===== config.mk =====
export PLATFORM = asap7
export DESIGN_NAME = conv_band_streamer
export DESIGN_NICKNAME = d
export VERILOG_FILES = /design/src/rtl/systolic_pkg.sv /design/src/rtl/pixel_regfile.sv /design/src/rtl/conv_band_streamer.sv
export SDC_FILE = /design/constraint.sdc
export NUM_CORES = 1
export LEC_CHECK = 0
export ABC_CLOCK_PERIOD_IN_PS = 550
export BUFFER_PORTS_ARGS = -buffer_cell BUFx2_ASAP7_75t_R
export CAP_MARGIN = 20
export CORE_MARGIN = 1
export CORE_UTILIZATION = 57
export CORNER = TC
export DETAILED_ROUTE_END_ITERATION = 8
export PLACE_DENSITY = 0.76
export SYNTH_ARGS = -nofsm -noshare
export SYNTH_HDL_FRONTEND = slang
export SYNTH_SLANG_ARGS = --single-unit

===== constraint.sdc =====
# times in ps, capacitances in fF
create_clock -name clk -period 550 [get_ports clk]
set_input_delay 55 -clock clk [delete_from_list [all_inputs] [get_ports clk]]
set_output_delay 55 -clock clk [all_outputs]
set_load 0.5 [all_outputs]

===== src/rtl/systolic_pkg.sv =====
// Shared definitions for the systolic-array feed path: streamer FSM encoding,
// band geometry and lane packing helpers.
package systolic_pkg;

    typedef enum logic [1:0] {
        ST_IDLE   = 2'd0,
        ST_STREAM = 2'd1,
        ST_FLUSH  = 2'd2,
        ST_DONE   = 2'd3
    } stream_state_t;

    // Number of overlapping row bands a LANES-tall window yields.
    function automatic int calc_bands(input int img_rows, input int lanes);
        return img_rows - lanes + 1;
    endfunction

    function automatic int calc_stream_beats(input int img_rows, input int img_cols,
                                             input int lanes);
        return calc_bands(img_rows, lanes) * img_cols;
    endfunction

    // Bit offset of lane k inside a packed x_ins word.
    function automatic int lane_lsb(input int lane, input int width);
        return lane * width;
    endfunction

    // Counter width that is never zero, even for a count of one.
    function automatic int cnt_width(input int n);
        return (n > 1) ? $clog2(n) : 1;
    endfunction

endpackage


===== src/rtl/pixel_regfile.sv =====
// Feature-map buffer: one write port, LANES combinational read ports that
// fetch one column of a row band in a single cycle.
module pixel_regfile
    import systolic_pkg::*;
#(
    parameter int WIDTH      = 8,
    parameter int IMG_ROWS   = 8,
    parameter int IMG_COLS   = 8,
    parameter int LANES      = 5,
    parameter int ADDR_WIDTH = 6,
    parameter int BAND_W     = 2,
    parameter int COL_W      = 3
) (
    input  logic                     clk,
    input  logic                     we,
    input  logic [ADDR_WIDTH-1:0]    waddr,
    input  logic [WIDTH-1:0]         wdata,
    input  logic [BAND_W-1:0]        band,
    input  logic [COL_W-1:0]         col,
    output logic [LANES*WIDTH-1:0]   rd_lanes
);

    localparam int DEPTH = IMG_ROWS * IMG_COLS;
    localparam int IDX_W = cnt_width(DEPTH);

    logic [WIDTH-1:0] mem [DEPTH];
    logic             in_range;

    // Widened compare so an address equal to DEPTH is caught even when DEPTH is 2**ADDR_WIDTH.
    assign in_range = {1'b0, waddr} < (ADDR_WIDTH + 1)'(DEPTH);

    // NOTE: the pixel array has no reset on purpose; resetting 64 words of
    // storage costs a reset tree for data that is always rewritten before use.
    always_ff @(posedge clk) begin
        if (we && in_range) begin
            mem[waddr[IDX_W-1:0]] <= wdata;
        end
    end

    for (genvar k = 0; k < LANES; k++) begin : g_lane
        logic [IDX_W-1:0] rd_idx;
        assign rd_idx = IDX_W'((int'(band) + k) * IMG_COLS + int'(col));
        assign rd_lanes[lane_lsb(k, WIDTH) +: WIDTH] = mem[rd_idx];
    end

endmodule


===== src/rtl/conv_band_streamer.sv =====
// Streams overlapping row bands of a buffered int8 feature map onto the
// systolic array x_ins bus, then drains the array with zero beats.
module conv_band_streamer
    import systolic_pkg::*;
#(
    parameter int WIDTH       = 8,
    parameter int IMG_ROWS    = 8,
    parameter int IMG_COLS    = 8,
    parameter int LANES       = 5,
    parameter int FLUSH_BEATS = 32,
    parameter int ADDR_WIDTH  = 6
) (
    input  logic                   clk,
    input  logic                   rst_n,
    input  logic                   pix_we,
    input  logic [ADDR_WIDTH-1:0]  pix_addr,
    input  logic [WIDTH-1:0]       pix_data,
    input  logic                   start,
    input  logic                   hold,
    output logic [LANES*WIDTH-1:0] x_ins,
    output logic                   x_valid,
    output logic                   busy,
    output logic                   done
);

    localparam int BANDS   = calc_bands(IMG_ROWS, LANES);
    localparam int BAND_W  = cnt_width(BANDS);
    localparam int COL_W   = cnt_width(IMG_COLS);
    localparam int FLUSH_W = cnt_width(FLUSH_BEATS + 1);

    stream_state_t          state;
    stream_state_t          next_state;
    logic [BAND_W-1:0]      band;
    logic [COL_W-1:0]       col;
    logic [FLUSH_W-1:0]     flush_cnt;
    logic [LANES*WIDTH-1:0] rd_lanes;
    logic                   last_col;
    logic                   last_band;
    logic                   flush_end;

    assign last_col  = (col == COL_W'(IMG_COLS - 1));
    assign last_band = (band == BAND_W'(BANDS - 1));
    assign flush_end = (flush_cnt == FLUSH_W'(FLUSH_BEATS));

    pixel_regfile #(
        .WIDTH      (WIDTH),
        .IMG_ROWS   (IMG_ROWS),
        .IMG_COLS   (IMG_COLS),
        .LANES      (LANES),
        .ADDR_WIDTH (ADDR_WIDTH),
        .BAND_W     (BAND_W),
        .COL_W      (COL_W)
    ) u_regfile (
        .clk      (clk),
        .we       (pix_we && (state == ST_IDLE)),
        .waddr    (pix_addr),
        .wdata    (pix_data),
        .band     (band),
        .col      (col),
        .rd_lanes (rd_lanes)
    );

    // NOTE: every flop is written with <= so all registers sample the same
    // pre-edge values; a blocking = here would create order-dependent races.
    always_ff @(posedge clk or negedge rst_n) begin
        if (!rst_n) begin
            state <= ST_IDLE;
        end else begin
            state <= next_state;
        end
    end

    // NOTE: next_state gets its default before the case so no path leaves it
    // unassigned, which would otherwise infer a latch.
    always_comb begin
        next_state = state;
        case (state)
            ST_IDLE:   if (start) next_state = ST_STREAM;
            ST_STREAM: if (!hold && last_col && last_band) next_state = ST_FLUSH;
            ST_FLUSH:  if (!hold && flush_end) next_state = ST_DONE;
            ST_DONE:   next_state = ST_IDLE;
            default:   next_state = ST_IDLE;
        endcase
    end

    // Counters and output register; a held beat keeps x_ins and only drops x_valid.
    always_ff @(posedge clk or negedge rst_n) begin
        if (!rst_n) begin
            band      <= '0;
            col       <= '0;
            flush_cnt <= '0;
            x_ins     <= '0;
            x_valid   <= 1'b0;
            busy      <= 1'b0;
            done      <= 1'b0;
        end else begin
            busy <= (next_state != ST_IDLE);
            done <= (next_state == ST_DONE);
            case (state)
                ST_STREAM: begin
                    x_valid <= !hold;
                    if (!hold) begin
                        x_ins <= rd_lanes;
                        if (last_col) begin
                            col  <= '0;
                            band <= last_band ? '0 : band + 1'b1;
                        end else begin
                            col <= col + 1'b1;
                        end
                    end
                end
                ST_FLUSH: begin
                    x_valid <= !hold && !flush_end;
                    if (!hold) begin
                        x_ins     <= '0;
                        flush_cnt <= flush_end ? '0 : flush_cnt + 1'b1;
                    end
                end
                default: begin
                    x_ins   <= '0;
                    x_valid <= 1'b0;
                end
            endcase
        end
    end

endmodule


===== asap7_excerpts/config.mk =====
# Excerpt of asap7/config.mk
# A value set with ?= is a default, which the design's own settings replace.
export DONT_USE_CELLS          = *x1p*_ASAP7* *xp*_ASAP7*
export DONT_USE_CELLS          += SDF* ICG*
export MIN_ROUTING_LAYER       ?= M2
export MIN_CLK_ROUTING_LAYER   ?= M4
export MAX_ROUTING_LAYER       ?= M7

===== asap7_excerpts/tech.lef =====
# Excerpt of asap7/lef/asap7_tech_1x_201209.lef
LAYER M1
  TYPE ROUTING ;
  DIRECTION VERTICAL ;
  PITCH 0.036 ;
  WIDTH 0.018 ;
END M1
LAYER M2
  TYPE ROUTING ;
  DIRECTION HORIZONTAL ;
  WIDTH 0.018 ;
  PITCH 0.045 0.036 ;
END M2
LAYER M3
  TYPE ROUTING ;
  DIRECTION VERTICAL ;
  PITCH 0.036 ;
  WIDTH 0.018 ;
END M3
LAYER M4
  TYPE ROUTING ;
  DIRECTION HORIZONTAL ;
  PITCH 0.048 ;
  WIDTH 0.024 ;
END M4
LAYER M5
  TYPE ROUTING ;
  DIRECTION VERTICAL ;
  PITCH 0.048 ;
  WIDTH 0.024 ;
END M5
LAYER M6
  TYPE ROUTING ;
  DIRECTION HORIZONTAL ;
  PITCH 0.064 ;
  WIDTH 0.032 ;
END M6
LAYER M7
  TYPE ROUTING ;
  DIRECTION VERTICAL ;
  PITCH 0.064 ;
  WIDTH 0.032 ;
  TYPE ROUTING ;
  DIRECTION VERTICAL ;
END M7
# Excerpt of asap7/lef/asap7sc7p5t_28_R_1x_220121a.lef
SITE asap7sc7p5t
  CLASS CORE ;
  SIZE 0.054 BY 0.270 ;
END asap7sc7p5t

===== asap7_excerpts/setRC.tcl =====
# Excerpt of asap7/setRC.tcl
# Resistance in kohm and capacitance in fF, per um of wire. Final timing uses extracted values instead.
set_layer_rc -layer M2 -resistance 4.62311E-02 -capacitance 1.84542E-01
set_layer_rc -layer M3 -resistance 3.63251E-02 -capacitance 1.53955E-01
set_layer_rc -layer M4 -resistance 2.03083E-02 -capacitance 1.89434E-01
set_layer_rc -layer M5 -resistance 1.93005E-02 -capacitance 1.71593E-01
set_layer_rc -layer M6 -resistance 1.18619E-02 -capacitance 1.76146E-01
set_layer_rc -layer M7 -resistance 1.25311E-02 -capacitance 1.47030E-01
set_wire_rc -signal -resistance 3.23151E-02 -capacitance 1.73323E-01
set_wire_rc -clock -resistance 5.13971E-02 -capacitance 1.44549E-01

===== asap7_excerpts/cells.lib =====
/* An excerpt, not the whole library; the values are those that the flow read. Cells: for some kinds
   of gate, the type with the most total area after synthesis of run 1. It also covers part of the
   worst setup path after synthesis of run 1. Some of that path's arcs have their delay table, in
   full. Of an arc's conditions, only those that set its delay on the path are kept. Further tables
   are examples, with their first few index points only. All files have the units and conditions of
   the first. Other cells, attributes and tables are omitted. */
/* asap7/lib/NLDM/asap7sc7p5t_AO_RVT_TT_nldm_211120.lib.gz */
library (asap7sc7p5t_AO_RVT_TT_nldm_211120) {
  delay_model : table_lookup;
  capacitive_load_unit (1,ff);
  leakage_power_unit : "1pW";
  time_unit : "1ps";
  voltage_unit : "1V";
  nom_temperature : 25;
  nom_voltage : 0.7;
  operating_conditions (PVT_0P7V_25C) {
    process : 1;
    temperature : 25;
    voltage : 0.7;
  }
  cell (AO21x1_ASAP7_75t_R) {
    area : 0.08748;
    leakage_power () {
      value : 121.333;
    }
    pin (Y) {
      direction : output;
      function : "(A1 * A2) + (B)";
    }
    pin (A1) {
      direction : input;
      capacitance : 0.556025;
    }
    pin (A2) {
      direction : input;
      capacitance : 0.57002;
    }
    pin (B) {
      direction : input;
      capacitance : 0.570737;
    }
  }
}
/* asap7/lib/NLDM/asap7sc7p5t_OA_RVT_TT_nldm_211120.lib.gz */
library (asap7sc7p5t_OA_RVT_TT_nldm_211120) {
  lu_table_template (delay_template_7x7_x1) {
    variable_1 : input_net_transition;
    variable_2 : total_output_net_capacitance;
  }
  cell (OA211x2_ASAP7_75t_R) {
    area : 0.11664;
    pin (Y) {
      direction : output;
      function : "(A1 * B * C) + (A2 * B * C)";
      timing () {
        related_pin : "B";
        timing_sense : positive_unate;
        timing_type : combinational;
        when : "(A1 * A2 * C)";
        cell_fall (delay_template_7x7_x1) {
          index_1 ("5, 10, 20, 40, 80, 160, 320");
          index_2 ("1.44, 2.88, 5.76, 11.52, 23.04, 46.08, 92.16");
          values ( \
            "35.09, 39.0991, 45.5272, 56.2338, 75.6081, 113.393, 188.486", \
            "36.8354, 40.8781, 47.2683, 57.9714, 77.4708, 115.231, 190.341", \
            "40.1358, 44.159, 50.5925, 61.3056, 80.8182, 118.601, 193.693", \
            "47.7278, 51.6978, 58.1822, 68.9126, 88.4301, 126.244, 201.343", \
            "61.6576, 65.7377, 72.195, 82.9658, 102.491, 140.269, 215.308", \
            "82.877, 87.5061, 94.5731, 105.796, 125.486, 163.275, 238.28", \
            "113.474, 118.779, 126.622, 138.773, 158.961, 196.839, 271.905" \
          );
        }
      }
    }
    pin (A1) {
      direction : input;
      capacitance : 0.488092;
    }
    pin (A2) {
      direction : input;
      capacitance : 0.516908;
    }
    pin (B) {
      direction : input;
      capacitance : 0.393812;
    }
    pin (C) {
      direction : input;
      capacitance : 0.404454;
    }
  }
}
/* asap7/lib/NLDM/asap7sc7p5t_SEQ_RVT_TT_nldm_220123.lib */
library (asap7sc7p5t_SEQ_RVT_TT_nldm_220123) {
  lu_table_template (delay_template_7x7) {
    variable_1 : input_net_transition;
    variable_2 : total_output_net_capacitance;
  }
  power_lut_template (passive_power_template_7x1) {
    variable_1 : input_transition_time;
  }
  cell (DFFASRHQNx1_ASAP7_75t_R) {
    area : 0.37908;
    pin (QN) {
      direction : output;
      function : "IQN";
      timing () {
        related_pin : "CLK";
        timing_sense : non_unate;
        timing_type : rising_edge;
        cell_fall (delay_template_7x7) {
          index_1 ("5, 10, 20, 40, 80, 160, 320");
          index_2 ("0.72, 1.44, 2.88, 5.76, 11.52, 23.04, 46.08");
          values ( \
            "52.3163, 58.133, 67.2161, 80.6453, 102.26, 141.037, 216.121", \
            "54.0278, 59.8579, 68.9454, 82.3745, 103.994, 142.767, 217.848", \
            "57.3852, 63.2169, 72.3062, 85.7377, 107.359, 146.133, 221.215", \
            "63.0432, 68.8819, 77.9739, 91.4094, 113.046, 151.79, 226.828", \
            "71.2421, 77.1001, 86.1947, 99.6339, 121.274, 160.028, 235.072", \
            "82.509, 88.3227, 97.4044, 110.844, 132.466, 171.227, 246.26", \
            "97.6352, 103.419, 112.47, 125.896, 147.549, 186.348, 261.403" \
          );
        }
      }
    }
    pin (CLK) {
      direction : input;
      capacitance : 0.462899;
    }
    pin (D) {
      direction : input;
      capacitance : 0.561679;
    }
    pin (RESETN) {
      direction : input;
      capacitance : 0.73979;
    }
    pin (SETN) {
      direction : input;
      capacitance : 1.07945;
    }
    ff (IQN,IQNN) {
      clear : "!SETN";
      clocked_on : "CLK";
      next_state : "!D";
      preset : "!RESETN";
    }
  }
  cell (DFFHQNx1_ASAP7_75t_R) {
    area : 0.2916;
    leakage_power () {
      value : 229.737;
    }
    pin (QN) {
      direction : output;
      function : "IQN";
    }
    pin (CLK) {
      direction : input;
      capacitance : 0.474736;
      internal_power () {
        when : "(!D * !QN)";
        fall_power (passive_power_template_7x1) {
          index_1 ("5, 10");
          values ( \
            "0.573837, 0.570405" \
          );
        }
      }
    }
    pin (D) {
      direction : input;
      capacitance : 0.558822;
    }
    ff (IQN,IQNN) {
      clocked_on : "CLK";
      next_state : "!D";
    }
  }
}
/* asap7/lib/NLDM/asap7sc7p5t_SIMPLE_RVT_TT_nldm_211120.lib.gz */
library (asap7sc7p5t_SIMPLE_RVT_TT_nldm_211120) {
  lu_table_template (delay_template_7x7_x1) {
    variable_1 : input_net_transition;
    variable_2 : total_output_net_capacitance;
  }
  cell (AND2x4_ASAP7_75t_R) {
    area : 0.1458;
    pin (Y) {
      direction : output;
      function : "(A * B)";
      timing () {
        related_pin : "B";
        timing_sense : positive_unate;
        timing_type : combinational;
        cell_fall (delay_template_7x7_x1) {
          index_1 ("5, 10, 20, 40, 80, 160, 320");
          index_2 ("2.88, 5.76, 11.52, 23.04, 46.08, 92.16, 184.32");
          values ( \
            "18.3162, 21.3482, 26.6195, 36.3017, 55.1706, 92.8013, 167.824", \
            "19.9531, 23.0185, 28.2811, 37.9827, 56.8738, 94.4759, 169.524", \
            "23.5853, 26.6441, 31.7598, 41.4438, 60.4536, 98.0235, 173.079", \
            "29.9107, 33.0329, 38.357, 48.0821, 66.9339, 104.49, 179.53", \
            "38.7101, 42.114, 47.6299, 57.5061, 76.3985, 113.999, 188.973", \
            "51.1006, 54.7865, 60.7765, 70.838, 89.8479, 127.557, 202.445", \
            "68.4431, 72.7594, 79.2852, 89.8106, 108.917, 146.392, 221.453" \
          );
        }
      }
    }
    pin (A) {
      direction : input;
      capacitance : 1.02282;
    }
    pin (B) {
      direction : input;
      capacitance : 0.986417;
    }
  }
  cell (NAND2x1_ASAP7_75t_R) {
    area : 0.08748;
    leakage_power () {
      value : 91.2355;
    }
    pin (Y) {
      direction : output;
      function : "(!A) + (!B)";
    }
    pin (A) {
      direction : input;
      capacitance : 0.990183;
    }
    pin (B) {
      direction : input;
      capacitance : 0.990331;
    }
  }
}

======== Word-level counts from Yosys, hierarchy flattened ========
Memories as Yosys holds them, arrays and structs flattened.
Cells that the tools add are included.
word-level totals
  bits in registers ....................... 56
  RAM bits ................................ 512
  word-level logic and storage cells ...... 57
  memories ................................ 1
memory list
  name           depth  width  read ports  clocked after memory_dff  write ports  RTL line             text
  u_regfile.mem  64     8      5           0                         1            pixel_regfile.sv:26  logic [WIDTH-1:0] mem [DEPTH];
cells by class
  $add $sub $neg .......................... 12
  equality and inequality tests ........... 9
  muxes and demuxes ....................... 13
  bitwise operators ....................... 1
  reductions and logical operators ........ 13
operators by type and width
  kind                                                             number
  40-bit 2-to-1 mux                                                2
  40-bit one-hot mux with 2 select lines                           1
  6-bit by 4-bit adder with 6-bit output                           4
  2-bit == test, second input constant                             4
  2-bit 2-to-1 mux                                                 4
  2-bit one-hot mux with 4 select lines                            1
  2-bit by 2-bit adder with 3-bit output, second input constant    2
  5-bit by 3-bit adder with 6-bit output                           1
  6-bit by 1-bit adder with 6-bit output, second input constant    1
  6-bit == test, second input constant                             1
  6-bit 2-to-1 mux                                                 1
  2-bit AND reduction                                              3
  1-bit logical AND                                                5
  2-bit != test, second input constant                             2
  2-bit by 1-bit adder with 3-bit output, second input constant    1
  2-bit by 3-bit adder with 3-bit output, second input constant    1
  3-bit by 1-bit adder with 3-bit output, second input constant    1
  3-bit == test, second input constant                             1
  3-bit 2-to-1 mux                                                 1
  3-bit AND reduction                                              1
  2-bit by 1-bit adder with 2-bit output, second input constant    1
  2-bit by 1-bit == test with 1-bit output, second input constant  1
  1-bit logical NOT                                                2
  2-bit logical NOT                                                1
  other kinds (4)                                                  5

======== Depth between registers and ports, before layout ========
Gate-level depths: netlist of run 1.
  depth after elaboration ................. 6
  gate-level depth with buffers ........... 10

======== By module ========
A second synthesis of run 1 with hierarchy kept.
unflattened totals
  cell total of the unflattened synthesis .. 3113
  area total of the unflattened synthesis .. 402.277 um2
modules (own cells, without submodules)
  module              instances  cells an instance  area an instance (um2)  sequential area each (um2)
  pixel_regfile       1          2910               368.466                 149.299
  conv_band_streamer  1          203                33.811                  21.228

======== Worst setup path before layout of run 1 ========
OpenSTA, ideal clock, no wires.
  path kind ............................... reg2reg
  start point ............................. register col[1]
  end point ............................... register x_ins[14]
  arrival ................................. 299.2 ps
  path slack .............................. 242.3 ps
  stages on the path, launching flop included .. 8
  path buffers ............................ 2
  period minus slack after synthesis ...... 307.7 ps
  cells stage by stage .................... DFFASRHQNx1 -> BUFx3 -> AND2x4 -> BUFx2 -> OA211x2 -> OR4x1 -> OA21x2 -> AO222x2
on the way
  cells in the longest elaborated chain, start to end .. 4
RTL lines
  what                                    RTL line                   text
  start: declaration                      conv_band_streamer.sv:34   logic [COL_W-1:0] col;
  start signal: assignment                conv_band_streamer.sv:108  col <= col + 1'b1;
  6-bit by 4-bit adder with 6-bit output  pixel_regfile.sv:42        assign rd_idx = IDX_W'((int'(band) + k) * IMG_COLS + int'(col));
  memory read 64 x 8 bit                  --
  40-bit 2-to-1 mux                       conv_band_streamer.sv:102  if (!hold) begin
  40-bit one-hot mux with 2 select lines  conv_band_streamer.sv:99   case (state)
  end signal: assignment                  conv_band_streamer.sv:103  x_ins <= rd_lanes;
  end: declaration                        conv_band_streamer.sv:20   output logic [LANES*WIDTH-1:0] x_ins,
Every way passes these cells. The select of a mux whose other input is x is not followed.
A chain may end at the register's enable or synchronous reset.

======== Worst setup path in the final report of run 1 ========
  start point ............................. register col[0]
  end point ............................... register x_ins[13]
The elaborated chain is that of the path after synthesis.

======== Cells and area after synthesis of run 1, for the excerpt's cell types ========
instances and area
  cell type         number  area (um2)
  DFFHQNx1          512     149.299
  AO21x1            493     43.128
  NAND2x1           442     38.666
  DFFASRHQNx1       56      21.228
  OA211x2           120     13.997
  AND2x4            25      3.645
  other types (31)  1335    119.556
  all cells         2983    389.519

======== Slew, load and delay along the worst setup path after synthesis of run 1 ========
OpenSTA, ideal clock, no wires.
launch
  path kind ............................... reg2reg
  clock arrival at the launching flip-flop .. 0.0 ps
arc by arc
  cell type    pins     edge in and out  input transition (ps)  fanout  load (fF)  cell delay (ps)  output arrival (ps)
  DFFASRHQNx1  CLK->QN  rise->fall       0.0                    4       3.36       67.7             67.7
  BUFx3        A->Y     fall->fall       41.2                   10      5.20       33.9             101.7
  AND2x4       B->Y     fall->fall       17.1                   7       3.61       23.3             125.0
  BUFx2        A->Y     fall->fall       11.0                   10      4.61       26.7             151.7
  OA211x2      B->Y     fall->fall       19.9                   1       0.55       37.6             189.4
  OR4x1        B->Y     fall->fall       12.5                   3       1.74       41.4             230.7
  OA21x2       A2->Y    fall->fall       21.2                   2       1.00       27.6             258.3
  AO222x2      B2->Y    fall->fall       10.0                   1       0.56       40.9             299.2
at the end point
  arrival ................................. 299.2 ps
  data required time ...................... 541.5 ps
  path slack .............................. 242.3 ps

==> results.sh, run 1 <==
export IMPL_floorplan_die_width_um=28.14
export IMPL_worstHoldPathType="in2async"
export IMPL_report_final_slew_viol_count=39
export IMPL_area_delta_synth_final_pct=2.568
export IMPL_yosysMostFrequentCell="DFFHQNx1_ASAP7_75t_R"
export IMPL_ys_warn_count=1
export IMPL_crit_path_frequent_cell="BUFx24_ASAP7_75t_R"
export IMPL_yosys_cell_types_count=37
export IMPL_root_buffer="BUFx8_ASAP7_75t_R"
export IMPL_worstSetupPathType="reg2reg"
export IMPL_placedInstanceArea_um2=385.9
export IMPL_crit_path_cell_trace="BUFx24, BUFx24, OA211x2, OR4x1, AO21x1, AO222x2"
export IMPL_io_pins=62
export IMPL_detailedRoute_firstIterationViolations=692
export IMPL_cp_data_required_time_ps=641
export IMPL_start_util=0.5762
export IMPL_critical_path_max_stage_delay_ps=90
export IMPL_detailed_place_hpwl_um=5860
export IMPL_async_flop_share=0.09859
export IMPL_fillerInstances=3370
export IMPL_routed_wl_m4_um=1208
export IMPL_cts_max_level=1
export IMPL_clock_sink_count=568
export IMPL_routed_m3_length_um=4314
export IMPL_yosys_area_top_type_share=0.3833
export IMPL_dr_total_vias=26440
export IMPL_route_detailed_drc=0
export IMPL_synthesis_area_per_instance_um2=0.1306
export IMPL_drive_gt1_frac=0.2086
export IMPL_gpl_final_weighted_congestion=0.6231
export IMPL_crit_family="compound AO/OA/AOI/OAI gates"
export IMPL_drt_pass1_iter_count=5
export IMPL_cp_data_arrival_time_ps=623
export IMPL_postSynthRegisterBits=568
export IMPL_post_route_period_util=0.9671
export IMPL_timing_reg2reg_setup_slack_ps=18
export IMPL_floorplan_core_area_um2=676.0
export IMPL_footprint_of_the_multi_input_gates_um2=190.1
export IMPL_synth_area_top_cells="DFFHQNx1_ASAP7_75t_R, AO21x1_ASAP7_75t_R, NAND2x1_ASAP7_75t_R"
export IMPL_ff2ff_path_depth=6
export IMPL_timing_worst_slew_pin_value_ps=362.8
export IMPL_synth_cells_most_frequent="DFFHQNx1_ASAP7_75t_R, AO21x1_ASAP7_75t_R, NAND2x1_ASAP7_75t_R"
export IMPL_total_leakage_power_uw=0.3501
export IMPL_yosysTopAreaCell="DFFHQNx1_ASAP7_75t_R"
export IMPL_violations="slew limit"
export IMPL_grt_util_all_layers=0.1289
export IMPL_n_diodes=0
export IMPL_grt_first_pass_wirelength_um=13090
export IMPL_globalRoute_totalOverflow=0
export IMPL_irDropWorstVdd_mv=4.841
export IMPL_slew_headroom=-0.1338
export IMPL_power_density_mw_per_mm2=11810
export IMPL_max_cap_violations=0
export IMPL_portBuffers=61
export IMPL_maximum_number_of_pins_on_one_net_before_global_route_repair=249
export IMPL_clock_pin_slew_on_the_worst_setup_and_hold_paths_ps=18
export IMPL_crit_fanout=100
export IMPL_skew_ps=12.63
export IMPL_setup_repair_after_global_routing_missed_its_margin="no"
export IMPL_cts_buffers=31
export IMPL_setup_violations_final=0
export IMPL_wirelength_um=8813
export IMPL_postCtsResizedCells=0
export IMPL_grt_pass1_vias=23150
export IMPL_register_area_um2=170.5
export IMPL_reg2reg_from="col[0]$_DFFE_PN0P_"
export IMPL_postCtsSetupBuffers=0
export IMPL_cts_root_to_sink_buffers=3
export IMPL_synth_sequential_area_ratio=0.4378
export IMPL_netlist_area_um2=389.5
export IMPL_final_min_clock_period_ps=531.9
export IMPL_ys_dominant_reg_cell="DFFHQNx1_ASAP7_75t_R"
export IMPL_hold_violations=0
export IMPL_worst_setup_path_end_kind="flip-flop"
export IMPL_critical_path_slowest_cell="OA211x2_ASAP7_75t_R"
export IMPL_finish_instance_area_um2=399.5
export IMPL_tritoncts_clock_tree="built"
export IMPL_detailed_route_vias_per_instance=8.328
export IMPL_netlist_instances=2983
export IMPL_clk_latency_ps=105
export IMPL_die_height_um=28.14
export IMPL_timing_rr_end="x_ins[13]$_DFFE_PN0P_"
export IMPL_route_layer_m2_wl_um=3118
export IMPL_critPathBufInv=2
export IMPL_final_setup_tns_ps=0
export IMPL_rows=96
export IMPL_nets=2933
export IMPL_drtAntennaViolNets=0
export IMPL_clock_fmax_ghz=1.880
export IMPL_wl_per_cell_um=2.776
export IMPL_die_outline_area_um2=791.9
export IMPL_run_status="complete, but fails checks"
export IMPL_timing_critical_path_from_type="flip-flop"
-- worst max-delay path by stage --
stage	slack, ps	cells after the start	startpoint	to
final	18	6	col[0]$_DFFE_PN0P_	x_ins[13]$_DFFE_PN0P_
after global routing	60	6	col[0]$_DFFE_PN0P_	x_ins[13]$_DFFE_PN0P_
after CTS	127	6	col[1]$_DFFE_PN0P_	x_ins[13]$_DFFE_PN0P_
after detailed placement	138	6	col[1]$_DFFE_PN0P_	x_ins[15]$_DFFE_PN0P_
after global placement	140	6	col[2]$_DFFE_PN0P_	x_ins[30]$_DFFE_PN0P_
after floorplan	242	7	col[1]$_DFFE_PN0P_	x_ins[14]$_DFFE_PN0P_
-- stage by stage --
| step | setup slack (ps) | hold slack, ps | utilization | power [µW] | std cells |
|---|---|---|---|---|---|
| after floorplan | 242.3 | 33.84 | - | 3556 | 3038 |
| after global placement | 140.2 | 64.18 | 0.5709 | 3813 | 3116 |
| after detailed placement | 138.1 | 63.94 | 0.5709 | 3829 | 3116 |
| after CTS | 127.3 | 1.391 | 0.5896 | 4675 | 3172 |
| after global routing | 60.10 | 6.602 | 0.5910 | 4820 | 3175 |
| final | 18.11 | 6.187 | 0.5910 | 4720 | 3175 |
-- flip-flops by register name, indices dropped and copies added, names as in the netlist --
signal / flops
col: 3
x_valid: 1
flush_cnt: 6
u_regfile.mem: 512
state: 2
x_ins: 40
done: 1
busy: 1
band: 2
-- power breakdown --
group / leakage (µW) / internal [µW] / switching, µW
Sequential: 0.120 / 1660 / 185
Combinational: 0.212 / 955 / 1040
Clock: 0.0189 / 460 / 418
Total: 0.350 / 3070 / 1650
-- worst register-to-register path, stage delays in order (launching register included) --
cell	delay, ps
DFFASRHQNx1_ASAP7_75t_R	90
BUFx24_ASAP7_75t_R	52
BUFx24_ASAP7_75t_R	63
OA211x2_ASAP7_75t_R	195
OR4x1_ASAP7_75t_R	47
AO21x1_ASAP7_75t_R	31
AO222x2_ASAP7_75t_R	43
-- area by class of cell --
| type | count | share of cell area |
|---|---|---|
| tie | 56 | 0.006131 |
| timing repair buffer | 97 | 0.02252 |
| inverter | 180 | 0.02014 |
| clock inverter | 3 | 0.0006204 |
| clock buffer | 50 | 0.03044 |
| multi-input combinational | 1980 | 0.4757 |
| tap | 241 | 0.01759 |
| sequential | 568 | 0.4268 |
-- per-layer routing --
layer | GRT usage | share of wire | vias to the layer above
M7 | 0 | 0.00068 | -
M4 | 0.03553 | 0.14 | 163
M1 | - | - | 9820
M3 | 0.2674 | 0.49 | 1886
M5 | 0.01813 | 0.019 | 6
M2 | 0.3062 | 0.35 | 14561
M6 | 0 | 0.00011 | 4
-- cells by family after synthesis --
family / Yosys count / synth area share
other: 1 / 0.0001123
AO/OA/AOI/OAI: 900 / 0.2386
flip-flops: 568 / 0.4378
XOR/XNOR: 9 / 0.003706
buffers and inverters: 434 / 0.07415
AND/OR/NAND/NOR: 1071 / 0.2457
-- layout by cell type, fill, tap and decap left out, types with 4 or more instances in the layout --
cell type                synthesis  routed
OA31x2_ASAP7_75t_R              12      12
NAND2x1_ASAP7_75t_R            442     442
AO222x2_ASAP7_75t_R             16      16
AOI22x1_ASAP7_75t_R              6       6
INVx1_ASAP7_75t_R              177     176
OR3x1_ASAP7_75t_R               62      62
AND2x2_ASAP7_75t_R              49      49
BUFx16f_ASAP7_75t_R              0      28
OR4x1_ASAP7_75t_R               19      19
OA211x2_ASAP7_75t_R            120     120
BUFx10_ASAP7_75t_R               0       6
OR2x2_ASAP7_75t_R                4       4
AND3x1_ASAP7_75t_R              40      40
DFFASRHQNx1_ASAP7_75t_R         56      56
BUFx6f_ASAP7_75t_R              10       7
AO21x1_ASAP7_75t_R             493     493
AO221x1_ASAP7_75t_R              9       9
AND4x1_ASAP7_75t_R              10      10
AO32x1_ASAP7_75t_R              16      16
AO33x2_ASAP7_75t_R              61      61
BUFx2_ASAP7_75t_R              198      74
XOR2x2_ASAP7_75t_R               5       5
DFFHQNx1_ASAP7_75t_R           512     512
BUFx24_ASAP7_75t_R               0       4
OA21x2_ASAP7_75t_R             158     158
NOR2x1_ASAP7_75t_R             418     418
AND2x4_ASAP7_75t_R              25      25
TIEHIx1_ASAP7_75t_R              1      56
XNOR2x2_ASAP7_75t_R              4       4
BUFx3_ASAP7_75t_R               37      22
-- what timing repair did --
item | in CTS | in global routing
hold buffers | 3 | 1
setup endpoints to repair | 0 | 0
hold endpoints to repair | 23 | 7
(Power assumes the default switching activity.)
==> run 2, diff against run 1 <==
ABC_CLOCK_PERIOD_IN_PS = 440   (was 550)
PLACE_DENSITY = 0.79   (was 0.76)
SLEW_MARGIN = 5   (was default)
clock period = 440 ps   (was 550 ps; I/O delays follow)
==> results.sh, run 2 (synthesis results as in run 1) <==
export IMPL_wl_per_cell_um=2.778
export IMPL_max_cap_violations=0
export IMPL_portBuffers=61
export IMPL_io_pins=62
export IMPL_grt_first_pass_wirelength_um=13100
export IMPL_clock_pin_slew_on_the_worst_setup_and_hold_paths_ps=20
export IMPL_worst_setup_path_end_kind="flip-flop"
export IMPL_area_delta_synth_final_pct=3.563
export IMPL_nets=2957
export IMPL_least_setup_slack_across_all_paths_after_layout_ps=6.427
export IMPL_grt_util_all_layers=0.1292
export IMPL_footprint_of_the_multi_input_gates_um2=190.1
export IMPL_dr_total_vias=26733
export IMPL_total_leakage_power_uw=0.3555
export IMPL_die_outline_area_um2=791.9
export IMPL_cts_buffers=29
export IMPL_cp_data_required_time_ps=530
export IMPL_n_diodes=0
export IMPL_final_setup_tns_ps=0
export IMPL_crit_path_frequent_cell="BUFx24_ASAP7_75t_R"
export IMPL_grt_pass1_vias=23276
export IMPL_postCtsResizedCells=0
export IMPL_globalRoute_totalOverflow=0
export IMPL_post_route_period_util=0.9854
export IMPL_dp_slack_ps=47.18
export IMPL_power_density_mw_per_mm2=14740
export IMPL_gpl_final_weighted_congestion=0.6229
export IMPL_fin_total_pwr_uw=5947
export IMPL_root_buffer="BUFx8_ASAP7_75t_R"
export IMPL_detailed_place_hpwl_um=5852
export IMPL_cp_data_arrival_time_ps=524
export IMPL_setup_repair_after_global_routing_missed_its_margin="no"
export IMPL_wirelength_um=8890
export IMPL_critical_path_max_stage_delay_ps=95
export IMPL_crit_fanout=95
export IMPL_tritoncts_clock_tree="built"
export IMPL_rows=96
export IMPL_route_detailed_drc=0
export IMPL_drt_pass1_iter_count=4
export IMPL_final_min_clock_period_ps=433.6
export IMPL_start_util=0.5762
export IMPL_detailedRoute_firstIterationViolations=812
export IMPL_layout_cells_most_common="DFFHQNx1_ASAP7_75t_R"
export IMPL_die_height_um=28.14
export IMPL_timing_worst_slew_pin_value_ps=236.8
export IMPL_cts_root_to_sink_buffers=3
export IMPL_critical_path_slowest_cell="DFFASRHQNx1_ASAP7_75t_R"
export IMPL_setup_violations_final=0
export IMPL_report_final_slew_viol_count=0
export IMPL_slew_headroom=0.2601
export IMPL_crit_path_cell_trace="BUFx24, BUFx24, OA211x2, OR4x1, AO21x1, AO222x2"
export IMPL_timing_critical_path_from_type="flip-flop"
export IMPL_critPathBufInv=2
export IMPL_register_area_um2=170.5
export IMPL_most_common_layout_cells="DFFHQNx1_ASAP7_75t_R, AO21x1_ASAP7_75t_R, NAND2x1_ASAP7_75t_R"
export IMPL_drive_gt1_frac=0.2153
export IMPL_crit_family="compound AO/OA/AOI/OAI gates"
export IMPL_clock_sink_count=568
export IMPL_hold_violations=0
export IMPL_maximum_number_of_pins_on_one_net_before_global_route_repair=249
export IMPL_floorplan_die_width_um=28.14
export IMPL_fillerInstances=3372
export IMPL_floorplan_core_area_um2=676.0
export IMPL_detailed_route_vias_per_instance=8.354
export IMPL_run_status="finished clean"
export IMPL_worstSetupPathType="reg2reg"
export IMPL_drtAntennaViolNets=0
export IMPL_skew_ps=13.02
export IMPL_largest_reg_flops=512
export IMPL_clock_fmax_ghz=2.306
export IMPL_clk_latency_ps=106
export IMPL_worstHoldPathType="in2reg"
export IMPL_cts_max_level=1
export IMPL_irDropWorstVdd_mv=5.313
[run 2: changes by cell type in the layout (fill, tap and decap cells not counted), sizes merged]
cell,delta
BUF,+21
CKINVDC,+2
INV,+2
[run 2: path summary, 6_finish.rpt]
kind,startpoint,end,slack (ps),cells past startpoint
hold reg to reg,u_regfile.mem[62][2]$_DFFE_PP_,u_regfile.mem[62][2]$_DFFE_PP_,64,2
setup reg to reg,col[0]$_DFFE_PN0P_,x_ins[13]$_DFFE_PN0P_,6,6
min in group asynchronous,rst_n,x_ins[24]$_DFFE_PN0P_,10,5
setup / recovery,col[0]$_DFFE_PN0P_,x_ins[13]$_DFFE_PN0P_,6,6
hold / removal,pix_data[6],u_regfile.mem[8][6]$_DFFE_PP_,5,3
max in group asynchronous,rst_n,x_ins[6]$_DFFE_PN0P_,347,5
[run 2: layout make-up]
type                       count  share of cell area
tap                          241             0.01742
inverter                     180             0.01995
tie                           56            0.006072
sequential                   568              0.4227
clock buffer                  45             0.02852
multi-input combinational   1980              0.4712
timing repair buffer         123             0.03130
clock inverter                 7            0.002855
[run 2: through the flow]
step                        util  instances  area [µm²]  hold WS [ps]
after global routing      0.5967       3200       403.4         1.542
after global placement    0.5740       3132       388.0         64.29
after detailed placement  0.5740       3132       388.0         63.91
final                     0.5967       3200       403.4         4.718
after CTS                 0.5935       3191       401.2         3.571
after floorplan                -       3038       391.9         22.84
[run 2: worst reg2reg max path, stage delays in order (launching register included)]
cell	delay [ps]
DFFASRHQNx1_ASAP7_75t_R	95
BUFx24_ASAP7_75t_R	48
BUFx24_ASAP7_75t_R	33
OA211x2_ASAP7_75t_R	130
OR4x1_ASAP7_75t_R	46
AO21x1_ASAP7_75t_R	28
AO222x2_ASAP7_75t_R	41
[run 2: timing repair]
item / 4_1_cts / 5_1_grt
setup buffers: 0 / 4
hold buffers: 7 / 0
hold endpoints to repair: 41 / 0
setup endpoints to repair: 0 / 24
[run 2: where the power goes]
group          leakage (µW)  internal [µW]  switching [µW]  total, µW
Combinational         0.217           1240            1320       2560
Clock                0.0186            553             537       1090
Sequential            0.120           2070             226       2290
Total                 0.355           3860            2080       5950
[run 2: layer usage]
| metal | up-vias | wire [µm] | track usage |
|---|---|---|---|
| M1 | 9869 | - | - |
| M2 | 14619 | 3024 | 0.3103 |
| M6 | 0 | 4 | 0 |
| M7 | - | 0 | 0 |
| M5 | 2 | 203 | 0.02139 |
| M4 | 168 | 1264 | 0.02720 |
| M3 | 2075 | 4393 | 0.2695 |
==> run 3, diff against run 2 <==
MAX_ROUTING_LAYER = M5   (was default)
==> results.sh, run 3 (synthesis results as in run 1) <==
export IMPL_worst_setup_path_end_kind="flip-flop"
export IMPL_die_height_um=28.14
export IMPL_reg2reg_from="col[0]$_DFFE_PN0P_"
export IMPL_skew_ps=12.46
export IMPL_slew_headroom=0.1553
export IMPL_gpl_final_weighted_congestion=0.7130
export IMPL_highest_signal_layer="M5"
export IMPL_power_density_mw_per_mm2=14860
export IMPL_routed_wl_m4_um=1214
export IMPL_globalRoute_totalOverflow=0
export IMPL_die_outline_area_um2=791.9
export IMPL_timing_reg2reg_setup_slack_ps=34
export IMPL_clock_sink_count=568
export IMPL_cts_root_to_sink_buffers=3
export IMPL_ff2ff_path_depth=8
export IMPL_rows=96
export IMPL_timing_rr_end="x_ins[36]$_DFFE_PN0P_"
export IMPL_grt_first_pass_wirelength_um=13380
export IMPL_root_buffer="BUFx8_ASAP7_75t_R"
export IMPL_max_cap_violations=0
export IMPL_dr_total_vias=26724
export IMPL_crit_family="simple AND/OR/NAND/NOR gates"
export IMPL_detailedRoute_firstIterationViolations=810
export IMPL_drive_gt1_frac=0.2161
export IMPL_fin_worst_hold_slack_ps=1.795
export IMPL_timing_worst_slew_pin_value_ps=270.3
export IMPL_whs_path_depth=2
export IMPL_most_common_layout_cells="DFFHQNx1_ASAP7_75t_R, AO21x1_ASAP7_75t_R, NAND2x1_ASAP7_75t_R"
export IMPL_cts_max_level=1
export IMPL_worstSetupPathType="reg2reg"
export IMPL_hold_violations=0
export IMPL_portBuffers=61
export IMPL_routed_m3_length_um=4394
export IMPL_worstHoldPathType="in2reg"
export IMPL_cp_data_required_time_ps=520
export IMPL_route_layer_m2_wl_um=3139
export IMPL_layout_cells_non_filler=3203
export IMPL_cts_buffers=30
export IMPL_total_leakage_power_uw=0.3548
export IMPL_drt_pass1_iter_count=4
export IMPL_setup_repair_after_global_routing_missed_its_margin="no"
export IMPL_floorplan_die_width_um=28.14
export IMPL_route_detailed_drc=0
export IMPL_critical_path_max_stage_delay_ps=86
export IMPL_min_to="u_regfile.mem[51][4]$_DFFE_PP_"
export IMPL_detailed_route_vias_per_instance=8.343
export IMPL_n_diodes=0
export IMPL_drtAntennaViolNets=0
export IMPL_final_setup_tns_ps=0
export IMPL_clock_fmax_ghz=2.463
export IMPL_area_delta_synth_final_pct=3.373
export IMPL_detailed_place_hpwl_um=6075
export IMPL_cp_data_arrival_time_ps=486
export IMPL_setup_violations_final=0
export IMPL_crit_fanout=74
export IMPL_run_status="finished clean"
export IMPL_grt_util_all_layers=0.1719
export IMPL_clock_pin_slew_on_the_worst_setup_and_hold_paths_ps=20
export IMPL_postCtsSetupBuffers=0
export IMPL_layout_cells_most_common="DFFHQNx1_ASAP7_75t_R"
export IMPL_crit_path_cell_trace="BUFx6f, BUFx6f, AND2x2, AO21x1, AOI22x1, AND4x1, OR4x1, AO32x1"
export IMPL_tritoncts_clock_tree="built"
export IMPL_grt_pass1_vias=23588
export IMPL_io_pins=62
export IMPL_post_route_period_util=0.9229
export IMPL_floorplan_core_area_um2=676.0
export IMPL_timing_critical_path_from_type="flip-flop"
export IMPL_report_final_slew_viol_count=0
export IMPL_holdCritStartpoint="pix_data[4]"
export IMPL_wirelength_um=8975
export IMPL_clk_latency_ps=106
export IMPL_critPathBufInv=2
export IMPL_final_min_clock_period_ps=406.1
export IMPL_dpl_cell_count=3140
export IMPL_critical_path_slowest_cell="DFFASRHQNx1_ASAP7_75t_R"
export IMPL_largest_reg_flops=512
export IMPL_nets=2957
export IMPL_irDropWorstVdd_mv=5.165
export IMPL_start_util=0.5762
export IMPL_crit_path_frequent_cell="BUFx6f_ASAP7_75t_R"
export IMPL_maximum_number_of_pins_on_one_net_before_global_route_repair=75
export IMPL_wl_per_cell_um=2.802
run 3: worst reg2reg max path, stage by stage, from the launching register on:
cell and delay, ps:
DFFASRHQNx1_ASAP7_75t_R 86, BUFx6f_ASAP7_75t_R 46, BUFx6f_ASAP7_75t_R 48, AND2x2_ASAP7_75t_R 76, AO21x1_ASAP7_75t_R 25, AOI22x1_ASAP7_75t_R 15, AND4x1_ASAP7_75t_R 40, OR4x1_ASAP7_75t_R 21
AO32x1_ASAP7_75t_R 25
run 3: how the worst max path moves through the flow:
stage / cells past startpoint / startpoint / slack [ps] / endpoint
after floorplan: 7 / col[1]$_DFFE_PN0P_ / 132 / x_ins[14]$_DFFE_PN0P_
after global placement: 8 / col[0]$_DFFE_PN0P_ / 63 / x_ins[36]$_DFFE_PN0P_
after detailed placement: 8 / col[0]$_DFFE_PN0P_ / 60 / x_ins[36]$_DFFE_PN0P_
after CTS: 8 / col[0]$_DFFE_PN0P_ / 49 / x_ins[36]$_DFFE_PN0P_
after global routing: 8 / col[0]$_DFFE_PN0P_ / 32 / x_ins[33]$_DFFE_PN0P_
final: 8 / col[0]$_DFFE_PN0P_ / 34 / x_ins[36]$_DFFE_PN0P_
run 3: through the flow:
stage	power [µW]	util	setup WS (ps)	area, µm²
3_5_place_dp	4824	0.5747	60.12	388.5
6_report	5984	0.5956	33.92	402.7
5_1_grt	6106	0.5956	32.09	402.7
3_3_place_gp	4802	0.5747	62.72	388.5
4_1_cts	5949	0.5955	48.97	402.6
2_1_floorplan	4445	-	132.3	391.9
run 3: layout make-up:
cell class                 count  area [µm²]
clock buffer                  48       12.80
clock inverter                 8      0.8311
fill                        3354       273.4
inverter                     180       8.048
multi-input combinational   1980       190.1
sequential                   568       170.5
tap                          241       7.028
tie                           56       2.449
timing repair buffer         122       10.91
run 3: power breakdown:
part	total [µW]	switching, µW	internal, µW
Clock	1170	546	621
Combinational	2510	1320	1190
Sequential	2300	231	2070
Total	5980	2100	3880
run 3: what timing repair did:
item / CTS / global route
hold buffers: 6 / 1
hold endpoints to repair: 69 / 3
gates resized for setup: 0 / 0
run 3: layer usage:
| metal | global-route usage | vias to the layer above |
|---|---|---|
| M5 | 0.02270 | 0 |
| M4 | 0.03122 | 187 |
| M2 | 0.3141 | 14689 |
| M3 | 0.2741 | 1976 |
| M6 | - | 0 |
| M7 | - | - |
| M1 | - | 9872 |
